**src/rtl/alu_iter_mul.sv**
```systemverilog
// EX-stage ALU: single-cycle and/xor/sll/add/sub/addi/srai plus an iterative shift-add mul.
// Latency: 0 cycles for single-cycle ops; mul = 33 cycles (17 with ALU_MUL_2BIT_EN defined).
// Backpressure: stall_o holds the pipeline while a mul is in flight; flush_i aborts it.
module alu_iter_mul (
    input  logic        clk_i,
    input  logic        rst_i,
    input  logic        valid_i,
    input  logic        flush_i,
    input  logic [2:0]  ALUCtrl_i,
    input  logic [31:0] data1_i,
    input  logic [31:0] data2_i,
    output logic [31:0] data_o,
    output logic        zero_o,
    output logic        stall_o
);

    localparam logic [2:0] OP_AND  = 3'b000;
    localparam logic [2:0] OP_XOR  = 3'b001;
    localparam logic [2:0] OP_SLL  = 3'b010;
    localparam logic [2:0] OP_ADD  = 3'b011;
    localparam logic [2:0] OP_SUB  = 3'b100;
    localparam logic [2:0] OP_MUL  = 3'b101;
    localparam logic [2:0] OP_ADDI = 3'b110;
    localparam logic [2:0] OP_SRAI = 3'b111;

`ifdef ALU_MUL_2BIT_EN
    localparam logic [4:0] CNT_LAST = 5'd15;
`else
    localparam logic [4:0] CNT_LAST = 5'd31;
`endif

    typedef enum logic [1:0] {
        S_IDLE = 2'd0,
        S_MUL  = 2'd1,
        S_DONE = 2'd2
    } state_t;

    state_t      state;
    state_t      state_nxt;
    logic [31:0] mcand;
    logic [31:0] mplier;
    logic [31:0] acc;
    logic [4:0]  cnt;

    logic [31:0] mcand_nxt;
    logic [31:0] mplier_nxt;
    logic [31:0] acc_nxt;
    logic [31:0] comb_res;
    logic [4:0]  shamt;
    logic        mul_req;
    logic        start;
    logic        step;

    assign shamt   = data2_i[4:0];
    assign mul_req = valid_i & ~flush_i & (ALUCtrl_i == OP_MUL);

    // The mul code has no single-cycle result; it reads as 0 while IDLE.
    always_comb begin
        comb_res = 32'd0;
        case (ALUCtrl_i)
            OP_AND:  comb_res = data1_i & data2_i;
            OP_XOR:  comb_res = data1_i ^ data2_i;
            OP_SLL:  comb_res = data1_i << shamt;
            OP_ADD:  comb_res = data1_i + data2_i;
            OP_SUB:  comb_res = data1_i - data2_i;
            OP_ADDI: comb_res = data1_i + data2_i;
            OP_SRAI: comb_res = $signed(data1_i) >>> shamt;
            default: comb_res = 32'd0;
        endcase
    end

    always_comb begin
        acc_nxt    = acc;
        mcand_nxt  = mcand;
        mplier_nxt = mplier;
`ifdef ALU_MUL_2BIT_EN
        acc_nxt    = acc + (mplier[0] ? mcand : 32'd0)
                         + (mplier[1] ? {mcand[30:0], 1'b0} : 32'd0);
        mcand_nxt  = {mcand[29:0], 2'b00};
        mplier_nxt = {2'b00, mplier[31:2]};
`else
        acc_nxt    = acc + (mplier[0] ? mcand : 32'd0);
        mcand_nxt  = {mcand[30:0], 1'b0};
        mplier_nxt = {1'b0, mplier[31:1]};
`endif
    end

    always_comb begin
        state_nxt = state;
        stall_o   = 1'b0;
        data_o    = comb_res;
        start     = 1'b0;
        step      = 1'b0;
        case (state)
            S_IDLE: begin
                if (mul_req) begin
                    stall_o   = 1'b1;
                    start     = 1'b1;
                    state_nxt = S_MUL;
                end
            end
            S_MUL: begin
                data_o = 32'd0;
                if (flush_i) begin
                    state_nxt = S_IDLE;
                end else begin
                    stall_o = 1'b1;
                    step    = 1'b1;
                    if (cnt == CNT_LAST) begin
                        state_nxt = S_DONE;
                    end
                end
            end
            S_DONE: begin
                // Unconditional return keeps the mul still sitting in EX from relaunching here.
                data_o    = acc;
                state_nxt = S_IDLE;
            end
            default: begin
                state_nxt = S_IDLE;
            end
        endcase
    end

    assign zero_o = (data_o == 32'd0);

    always_ff @(posedge clk_i or posedge rst_i) begin
        if (rst_i) begin
            state <= S_IDLE;
        end else begin
            state <= state_nxt;
        end
    end

    always_ff @(posedge clk_i or posedge rst_i) begin
        if (rst_i) begin
            mcand  <= 32'd0;
            mplier <= 32'd0;
            acc    <= 32'd0;
            cnt    <= 5'd0;
        end else if (start) begin
            mcand  <= data1_i;
            mplier <= data2_i;
            acc    <= 32'd0;
            cnt    <= 5'd0;
        end else if (step) begin
            mcand  <= mcand_nxt;
            mplier <= mplier_nxt;
            acc    <= acc_nxt;
            cnt    <= cnt + 5'd1;
        end
    end

endmodule

```
**config.mk**
```make
export PLATFORM = asap7
export DESIGN_NAME = alu_iter_mul
export DESIGN_NICKNAME = d
export VERILOG_FILES = /design/src/rtl/alu_iter_mul.sv
export SDC_FILE = /design/constraint.sdc
export NUM_CORES = 1
export LEC_CHECK = 0
export ABC_AREA = 1
export BUFFER_PORTS_ARGS = -buffer_cell BUFx2_ASAP7_75t_R
export CORE_UTILIZATION = 55
export CORNER = BC
export DETAILED_ROUTE_END_ITERATION = 7
export GPL_ROUTABILITY_DRIVEN = 1
export PLACE_DENSITY_LB_ADDON = 0.15
export SLEW_MARGIN = 0
export SYNTH_ARGS = -nofsm -noshare
export SYNTH_HDL_FRONTEND = slang
export SYNTH_SLANG_ARGS = --single-unit
export TNS_END_PERCENT = 100
```
**constraint.sdc**
```tcl
# times in ps, capacitances in fF
create_clock -name clk_i -period 1460 [get_ports clk_i]
set_input_delay 292 -clock clk_i [delete_from_list [all_inputs] [get_ports clk_i]]
set_output_delay 292 -clock clk_i [all_outputs]
set_load 5 [all_outputs]
```
==> results of run 1 <==
[through the flow]
step / hold slack, ps / worst slack (ps) / cells
finish: 38.8 / 338 / 2688
global route: 40.1 / 319 / 2688
CTS: 38.2 / 346 / 2688
detailed placement: 38.1 / 348 / 2672
global placement: 37.1 / 350 / 2672
floorplan: 36.4 / 509 / 2552
[logic make-up after synthesis]
family	Yosys count	synth area share, %
adders and majority gates	12	0.695
other	1	0.0169
xor gates and xnor gates	54	3.37
and+or+nand+nor	902	32.9
buffers and inverters	518	10.7
DFF	103	15.1
AOI/OAI and AO/OA	860	37.2
[critical path, stage by stage]
cell and delay [ps]:
BUFx2 49, BUFx3 58, NOR2x2 42, NAND2x2 36
NOR2x2 26, AOI21x1 33, NOR2x2 25, NOR2x1 12
OAI21x1 16, NAND2x2 22, NOR2x2 14, NAND2x1 18
NOR2x1 12, NAND2x1 11, NAND2x1 13, AND2x2 19
OAI21x1 9, AOI21x1 10, NAND2x1 14, NOR2x1 9
NAND2x1 13, NOR2x1 12, NAND3x1 12, NOR2x1 9
BUFx2 20
[synth_stat cells (all sizes together)]
| master | n |
|---|---|
| MAJ | 9 |
| OR5 | 2 |
| NOR3 | 11 |
| XNOR2 | 11 |
| AND3 | 131 |
| OAI22 | 8 |
| AO22 | 65 |
| NAND3 | 54 |
| AO32 | 10 |
| AND2 | 138 |
| OAI21 | 230 |
| INV | 363 |
| BUF | 155 |
| DFFASRHQN | 103 |
| NAND2 | 296 |
| FA | 3 |
| AOI21 | 201 |
| AO221 | 36 |
| AOI221 | 7 |
| AND4 | 6 |
| AO21 | 228 |
| OR4 | 3 |
| OA211 | 9 |
| AOI211 | 5 |
| TIEHI | 1 |
| XOR2 | 43 |
| NOR2 | 242 |
| AOI22 | 1 |
| OR3 | 6 |
| OA21 | 60 |
| OR2 | 13 |
[worst min path at each step]
stage | slack (ps) | depth (start not counted) | endpoint | start
final | 39 | 1 | acc[1] | acc[1]
after global routing | 40 | 1 | acc[2] | acc[2]
after CTS | 38 | 1 | acc[1] | acc[1]
after detailed placement | 38 | 1 | acc[1] | acc[1]
after global placement | 37 | 1 | acc[1] | acc[1]
after floorplan | 36 | 1 | acc[1] | acc[1]
[cells in the final DEF, fill, tap and decap left out, types with 5 or more instances in the layout]
| cell type | n |
|---|---|
| BUFx3 | 13 |
| OAI21x1 | 230 |
| OAI22x1 | 8 |
| AO22x1 | 65 |
| NAND2x1 | 286 |
| AOI221x1 | 7 |
| NOR3x1 | 11 |
| AO21x1 | 228 |
| DFFASRHQNx1 | 103 |
| NAND3x1 | 54 |
| INVx2 | 9 |
| OA211x2 | 9 |
| TIEHIx1 | 103 |
| AND3x1 | 130 |
| NOR2x2 | 11 |
| AOI21x1 | 201 |
| BUFx8 | 9 |
| MAJx2 | 9 |
| OR3x1 | 6 |
| XNOR2x2 | 11 |
| AO32x1 | 10 |
| AND2x2 | 138 |
| INVx1 | 353 |
| XOR2x2 | 41 |
| OR2x2 | 13 |
| OA21x2 | 60 |
| BUFx2 | 104 |
| AO221x1 | 36 |
| NAND2x2 | 10 |
| AOI211x1 | 5 |
| NOR2x1 | 231 |
| AND4x1 | 6 |
[cell type report]
class | count | area (um^2) | area share [%]
Multi-Input combinational cell | 1828 | 192 | 71.7
Sequential cell | 103 | 39.0 | 14.6
Clock inverter | 7 | 1.17 | 0.436
Tie cell | 103 | 4.51 | 1.69
Timing Repair Buffer | 117 | 8.72 | 3.26
Inverter | 363 | 16.0 | 6.00
Tap cell | 158 | 4.61 | 1.72
Clock buffer | 9 | 1.57 | 0.589
[registers in the layout, summed over array words and instances (netlist names)]
name / count
cnt: 5
acc: 32
state: 2
mplier: 32
mcand: 32
[where the power goes]
part | total (W) | internal (W) | switching (W)
combinational | 0.000334 | 0.000125 | 0.000208
sequential | 0.000130 | 0.000118 | 0.0000118
clock | 0.0000767 | 0.0000320 | 0.0000447
total | 0.000541 | 0.000276 | 0.000265
[routing by layer]
layer	vias to the layer above	GRT usage [%]	share of wire [%]
M1	8161	-	-
M2	12200	35.4	35
M3	1592	32.5	50
M4	108	5.87	14
M5	2	1.91	1.6
M6	0	0	0.014
M7	-	0	0
==> flow_metrics.env, run 1 <==
export IMPL_critPathKind="in2out"
export IMPL_cts_tree="built"
export IMPL_r2r_start="mplier[0]"
export IMPL_cp_startpoint="data2_i[1]"
export IMPL_grt_pass1_vias=19400
export IMPL_wl_m4_um=1020
export IMPL_layout_nets=2599
export IMPL_area_delta_synth_final_pct=3.51
export IMPL_design_area_um2=267
export IMPL_yosys_top_cells_area="DFFASRHQNx1 15%, OAI21x1 10%, NAND2x1 9.7%"
export IMPL_ir_drop_uv=1480
export IMPL_wl_m2_um=2550
export IMPL_p_total_w=0.000541
export IMPL_synth_cell_types=42
export IMPL_postRouteAntennaNets=0
export IMPL_numPortBuffers=104
export IMPL_post_cts_setup_buffers=0
export IMPL_fmax_ghz=0.891
export IMPL_drive_above_1_share_pct=17.6
export IMPL_dieWidth_um=23.7
export IMPL_ctsResizeCount=0
export IMPL_coreArea_um2=461
export IMPL_clk_pin_slew_worst_paths_ps=16
export IMPL_cp_end_kind="output port"
export IMPL_via_per_inst=8.19
export IMPL_grt_pass1_wl_um=10900
export IMPL_start_util_pct=56.0
export IMPL_postSynthCellCount=2450
export IMPL_min_period_over_period_pct=76.8
export IMPL_io_pins=105
export IMPL_cts_hold_buffers_added=0
export IMPL_finalHoldViolCount=0
export IMPL_power_per_cell_area_nw_per_um2=2020
export IMPL_worstSkewPairLatency_ps=52
export IMPL_final_fill_count=2700
export IMPL_setup_violations=0
export IMPL_drt_pass1_iter_count=5
export IMPL_fin_crit_ps=1122
export IMPL_rows=79
export IMPL_endpoint="zero_o"
export IMPL_drt_total_wl_um=7330
export IMPL_vias=22000
export IMPL_cp_required_ps=1168
export IMPL_synth_top_area_share_pct=15.1
export IMPL_crit_path_start_kind="primary input"
export IMPL_ff2ff_path_depth=19
export IMPL_ctsHtreeMaxLevel=3
export IMPL_dpl_cell_area_um2=265
export IMPL_drv_slew=0
export IMPL_place_congestion=0.666
export IMPL_hold_class="reg2reg"
export IMPL_leakage_nw=153
export IMPL_track_usage_pct=15.6
export IMPL_slew_headroom_pct=22.4
export IMPL_synth_avg_cell_area_um2=0.105
export IMPL_dp_hpwl_um=5930
export IMPL_reg2reg_slack_ps=1014
export IMPL_tns_ps=0
export IMPL_fin_skew_ps=5.30
export IMPL_cts_num_sinks=103
export IMPL_path_max_fanout=39
export IMPL_wl_per_cell_um=2.73
export IMPL_cts_buffer_depth=2
export IMPL_chipHeight_um=23.7
export IMPL_drtIter0Drc=475
export IMPL_ys_seq_elements=103
export IMPL_root_buffer="BUFx8"
export IMPL_r2r_end="acc[27]"
export IMPL_overflow=0
export IMPL_outcome="finished, final reports clean"
export IMPL_worstMarginPinSlew_ps=248
export IMPL_post_route_util_pct=58.0
export IMPL_yosysSeqAreaShare_pct=15.1
export IMPL_netlist_area_um2=258
export IMPL_grt_max_degree=70
export IMPL_yosysWarnings=1
export IMPL_rsz0062_at_grt="no"
export IMPL_numCtsBuffers=9
export IMPL_yosysTopAreaCell="DFFASRHQNx1"
export IMPL_wl_m3_um=3640
export IMPL_dieArea_um2=560
export IMPL_antenna_cells=0
export IMPL_cp_arrival_ps=830
export IMPL_cap_violations=0
export IMPL_drc=0
Note: power is estimated with default switching activity, not from simulation.
==> run 2, diff against run 1 <==
- clock period: 1460 -> 1155 ps (I/O delays scaled with it)
==> run 2 against run 1 <==
Register-to-register slack got worse by 290 ps; design area barely moved; clock skew fell by 1.2 ps; largest power group unchanged; sequential share of layout area barely moved; setup slack got worse by 140 ps; combinational power rose by 26%; highest routed layer is now M5.
==> flow_metrics.env, run 2 (same netlist as run 1, synthesis figures left out) <==
export IMPL_via_per_inst=8.29
export IMPL_multi_input_area_um2=192
export IMPL_p_sw_w=0.000325
export IMPL_ir_drop_uv=1760
export IMPL_hold_ws_ps=38.5
export IMPL_drt_total_wl_um=7350
export IMPL_numCtsBuffers=9
export IMPL_switching_share_pct=47.9
export IMPL_numPortBuffers=104
export IMPL_dp_hpwl_um=5950
export IMPL_drc=0
export IMPL_dieWidth_um=23.7
export IMPL_worstSkewPairLatency_ps=47
export IMPL_setup_violations=0
export IMPL_cp_end_kind="output port"
export IMPL_clk_pin_slew_worst_paths_ps=14
export IMPL_min_period_over_period_pct=83.2
export IMPL_dieArea_um2=560
export IMPL_tns_ps=0
export IMPL_finalHoldViolCount=0
export IMPL_postRouteAntennaNets=0
export IMPL_fmax_ghz=1.04
export IMPL_start_util_pct=56.0
export IMPL_cts_tree="built"
export IMPL_drive_above_1_share_pct=17.7
export IMPL_drtIter0Drc=365
export IMPL_chipHeight_um=23.7
export IMPL_fin_crit_ps=961
export IMPL_worstMarginPinSlew_ps=229
export IMPL_drv_slew=0
export IMPL_rsz0062_at_grt="no"
export IMPL_seqCellArea_um2=39.0
export IMPL_rows=79
export IMPL_cap_violations=0
export IMPL_final_cells=2691
export IMPL_cts_hold_buffers_added=0
export IMPL_place_congestion=0.658
export IMPL_antenna_cells=0
export IMPL_p_comb_share_pct=62.0
export IMPL_hold_class="reg2reg"
export IMPL_internal_power_w=0.000353
export IMPL_outcome="finished, final reports clean"
export IMPL_slew_headroom_pct=28.5
export IMPL_wl_m2_um=2570
export IMPL_cts_buffer_depth=2
export IMPL_track_usage_pct=15.5
export IMPL_area_delta_synth_final_pct=3.46
export IMPL_post_route_util_pct=58.0
export IMPL_fin_skew_ps=4.14
export IMPL_wl_m3_um=3640
export IMPL_layout_commonest_cell="INVx1"
export IMPL_grt_pass1_vias=19300
export IMPL_clockPowerShare_pct=13.7
export IMPL_post_cts_setup_buffers=0
export IMPL_reg_largest_list="acc (32), mcand (32), mplier (32)"
export IMPL_dpl_worst_slack_ps=203
export IMPL_overflow=0
export IMPL_cp_arrival_ps=730
export IMPL_cts_num_sinks=103
export IMPL_wl_per_cell_um=2.73
export IMPL_setup_slack_ps=194
export IMPL_drt_pass1_iter_count=4
export IMPL_root_buffer="BUFx8"
export IMPL_io_pins=105
export IMPL_ctsHtreeMaxLevel=3
export IMPL_critPathKind="in2out"
export IMPL_power_per_cell_area_nw_per_um2=2540
export IMPL_ctsResizeCount=0
export IMPL_vias=22300
export IMPL_p_seq_share_pct=24.3
export IMPL_coreArea_um2=461
export IMPL_cp_required_ps=924
export IMPL_leakage_nw=153
export IMPL_crit_path_start_kind="primary input"
export IMPL_layout_nets=2603
export IMPL_grt_pass1_wl_um=10900
export IMPL_wl_m4_um=1010
export IMPL_layout_common_cells="353 x INVx1, 286 x NAND2x1, 231 x NOR2x1, 230 x OAI21x1, 228 x AO21x1"
export IMPL_grt_max_degree=71
export IMPL_dp_cells=2676
export IMPL_path_max_fanout=33
export IMPL_final_fill_count=2659
-- run 2: final timing paths --
path                            slack (ps)         end  cells past startpoint    startpoint
worst max-delay path                   194      zero_o                     24  ALUCtrl_i[0]
worst min-delay path                    38      acc[1]                      1        acc[1]
worst max register to register         720  mplier[21]                      7      state[0]
worst min register to register          38      acc[1]                      1        acc[1]
max in group asynchronous              807  mplier[28]                      3         rst_i
min in group asynchronous              225    mcand[5]                      2         rst_i
-- run 2: layout make-up --
class	count	share of cell area (%)
Multi-Input combinational cell	1828	71.7
Sequential cell	103	14.6
Inverter	363	6.00
Timing Repair Buffer	121	3.42
Tap cell	158	1.72
Tie cell	103	1.69
Clock buffer	13	0.759
Clock inverter	2	0.0655
-- run 2: metrics by stage --
step / power, W / cell area (um^2)
finish: 0.000678 / 267
CTS: 0.000674 / 267
floorplan: 0.000527 / 263
global placement: 0.000578 / 265
detailed placement: 0.000582 / 265
global route: 0.000701 / 267
-- run 2: routing by layer --
| layer | up-vias | part of all wire [%] | GRT usage [%] |
|---|---|---|---|
| M1 | 8168 | - | - |
| M2 | 12300 | 35 | 36.2 |
| M3 | 1758 | 49 | 32.2 |
| M4 | 110 | 14 | 5.04 |
| M5 | 0 | 1.8 | 2.02 |
| M6 | 0 | 0 | 0 |
| M7 | - | 0 | 0 |
-- run 2: worst max-delay path, cell delays in order --
cell and delay (ps):
BUFx2 19, NOR2x2 20, NAND2x2 66, INVx3 49, AOI21x1 49, NOR2x2 25, NOR2x1 13, OAI21x1 16
NAND2x2 22, NOR2x2 14, NAND2x1 18, NOR2x1 12, NAND2x1 11, NAND2x1 14, AND2x2 20, OAI21x1 10
AOI21x1 11, NAND2x1 14, NOR2x1 10, NAND2x1 13, NOR2x1 12, NAND3x1 12, NOR2x1 8, BUFx2 20
-- run 2: power groups by stage --
stage	Sequential (W)	Clock (W)	Combinational, W
after global routing	0.000166	0.0000979	0.000436
after detailed placement	0.000167	0	0.000415
after global placement	0.000167	0	0.000411
after CTS	0.000165	0.0000934	0.000416
after floorplan	0.000164	0	0.000363
final	0.000165	0.0000928	0.000421
==> run 3, diff against run 2 <==
- clock period: 1155 -> 820 ps (I/O delays scaled with it)
==> run 3 against run 2 <==
Wire length down 0.79%; critical path depth unchanged; via count up 0.20%; global-route usage down 0.057 points; flip-flop and latch count unchanged; utilization up 0.39 points; clock power up 49%; sequential power up 41%; clock-buffer cell count down 4; critical endpoint unchanged; largest cell class unchanged.
==> flow_metrics.env, run 3 (same netlist as run 1, synthesis figures left out) <==
export IMPL_outcome="finished, final reports clean"
export IMPL_wl_m4_um=990
export IMPL_wl_per_cell_um=2.70
export IMPL_drive_above_1_share_pct=18.1
export IMPL_dpl_worst_slack_ps=51.2
export IMPL_track_usage_pct=15.5
export IMPL_dieWidth_um=23.7
export IMPL_drv_slew=0
export IMPL_setup_slack_ps=42.5
export IMPL_drt_total_wl_um=7290
export IMPL_layout_commonest_cell="INVx1"
export IMPL_io_pins=105
export IMPL_hold_class="reg2reg"
export IMPL_rsz0062_at_grt="no"
export IMPL_ir_drop_uv=2210
export IMPL_root_buffer="BUFx8"
export IMPL_finalHoldViolCount=0
export IMPL_drt_pass1_iter_count=4
export IMPL_drtIter0Drc=524
export IMPL_grt_pass1_wl_um=10900
export IMPL_tns_ps=0
export IMPL_cts_buffer_depth=2
export IMPL_path_max_fanout=18
export IMPL_rows=79
export IMPL_dieArea_um2=560
export IMPL_switching_share_pct=49.1
export IMPL_drc=0
export IMPL_dp_cells=2686
export IMPL_final_cells=2702
export IMPL_cts_hold_buffers_added=0
export IMPL_fmax_ghz=1.29
export IMPL_leakage_nw=154
export IMPL_numCtsBuffers=9
export IMPL_cp_arrival_ps=613
export IMPL_setup_violations=0
export IMPL_overflow=0
export IMPL_ctsHtreeMaxLevel=3
export IMPL_post_cts_setup_buffers=0
export IMPL_min_period_over_period_pct=94.8
export IMPL_postRouteAntennaNets=0
export IMPL_ctsResizeCount=0
export IMPL_internal_power_w=0.000490
export IMPL_crit_path_start_kind="primary input"
export IMPL_via_per_inst=8.27
export IMPL_cts_tree="built"
export IMPL_layout_common_cells="353 x INVx1, 286 x NAND2x1, 231 x NOR2x1, 230 x OAI21x1, 228 x AO21x1"
export IMPL_worstSkewPairLatency_ps=48
export IMPL_grt_max_degree=70
export IMPL_power_per_cell_area_nw_per_um2=3580
export IMPL_slew_headroom_pct=22.3
export IMPL_numPortBuffers=104
export IMPL_top_layer="M5"
export IMPL_worstMarginPinSlew_ps=249
export IMPL_clockPowerShare_pct=14.4
export IMPL_critPathKind="in2out"
export IMPL_cp_required_ps=656
export IMPL_dp_hpwl_um=6010
export IMPL_coreArea_um2=461
export IMPL_vias=22300
export IMPL_clk_pin_slew_worst_paths_ps=17
export IMPL_wl_m3_um=3650
export IMPL_cap_violations=0
export IMPL_antenna_cells=0
export IMPL_p_seq_share_pct=24.1
export IMPL_fin_crit_ps=777
export IMPL_p_comb_share_pct=61.6
export IMPL_cts_num_sinks=103
export IMPL_chipHeight_um=23.7
export IMPL_place_congestion=0.652
export IMPL_p_sw_w=0.000473
export IMPL_start_util_pct=56.0
export IMPL_reg_largest_list="acc (32), mcand (32), mplier (32)"
export IMPL_cp_end_kind="output port"
export IMPL_area_delta_synth_final_pct=4.16
export IMPL_reg2reg_slack_ps=363
export IMPL_wl_m2_um=2540
export IMPL_design_area_um2=269
export IMPL_grt_pass1_vias=19400
export IMPL_layout_nets=2613
export IMPL_dpl_cell_area_um2=266
export IMPL_fin_skew_ps=4.42
run 3: cell count changes in the layout (fill, tap and decap cells not counted):
cell,delta
BUFx3,+7
CKINVDCx6p67,+2
BUFx2,-3
INVx4,+2
CKINVDCx8,+1
BUFx12,-1
BUFx6f,+3
run 3: layout make-up:
type                    instances  area [um^2]
well taps                     158         4.61
tie cells                     103         4.51
clock buffers                   9         1.57
clock inverters                 7         1.37
flip-flops and latches        103         39.0
repair buffers                131         10.2
fillers                      2752          192
inverters                     363         16.0
multi-input cells            1828          192
run 3: worst paths after layout:
| kind | start | end | cells past startpoint |
|---|---|---|---|
| worst min register to register | acc[1] | acc[1] | 1 |
| max in group asynchronous | rst_i | mcand[16] | 3 |
| worst max register to register | mplier[0] | acc[27] | 19 |
| worst min-delay path | acc[1] | acc[1] | 1 |
| worst max-delay path | ALUCtrl_i[0] | zero_o | 24 |
| min in group asynchronous | rst_i | cnt[3] | 2 |
run 3: per-stage QoR:
step | hold WS, ps | utilization, % | power (W)
after detailed placement | 38.7 | 57.7 | 0.000820
after global placement | 37.6 | 57.7 | 0.000815
after CTS | 39.0 | 58.4 | 0.000958
after global routing | 40.1 | 58.4 | 0.000994
final | 39.5 | 58.4 | 0.000963
after floorplan | 36.4 | - | 0.000742
run 3: metal layers:
metal / vias up / global-route usage (%)
M7: - / 0
M6: 0 / 0
M5: 0 / 1.83
M4: 115 / 4.24
M3: 1683 / 32.5
M2: 12400 / 36.5
M1: 8190 / -
run 3: power by group through the flow:
stage / Clock (W) / Combinational, W / Sequential (W)
final: 0.000138 / 0.000593 / 0.000232
after detailed placement: 0 / 0.000584 / 0.000236
after global routing: 0.000145 / 0.000615 / 0.000234
after CTS: 0.000140 / 0.000586 / 0.000232
after floorplan: 0 / 0.000511 / 0.000231
after global placement: 0 / 0.000580 / 0.000235
run 3: critical path: stages:
cell     delay, ps
BUFx2           19
NOR2x2          20
NAND2x2         39
INVx3           40
AOI21x1         44
NOR2x2          25
NOR2x1          13
OAI21x1         16
NAND2x2         22
NOR2x2          14
NAND2x1         18
NOR2x1          12
NAND2x1         12
NAND2x1         14
AND2x2          19
OAI21x1         10
AOI21x1         11
NAND2x1         14
NOR2x1          10
NAND2x1         12
NOR2x1          11
NAND3x1         13
NOR2x1           9
BUFx2           20
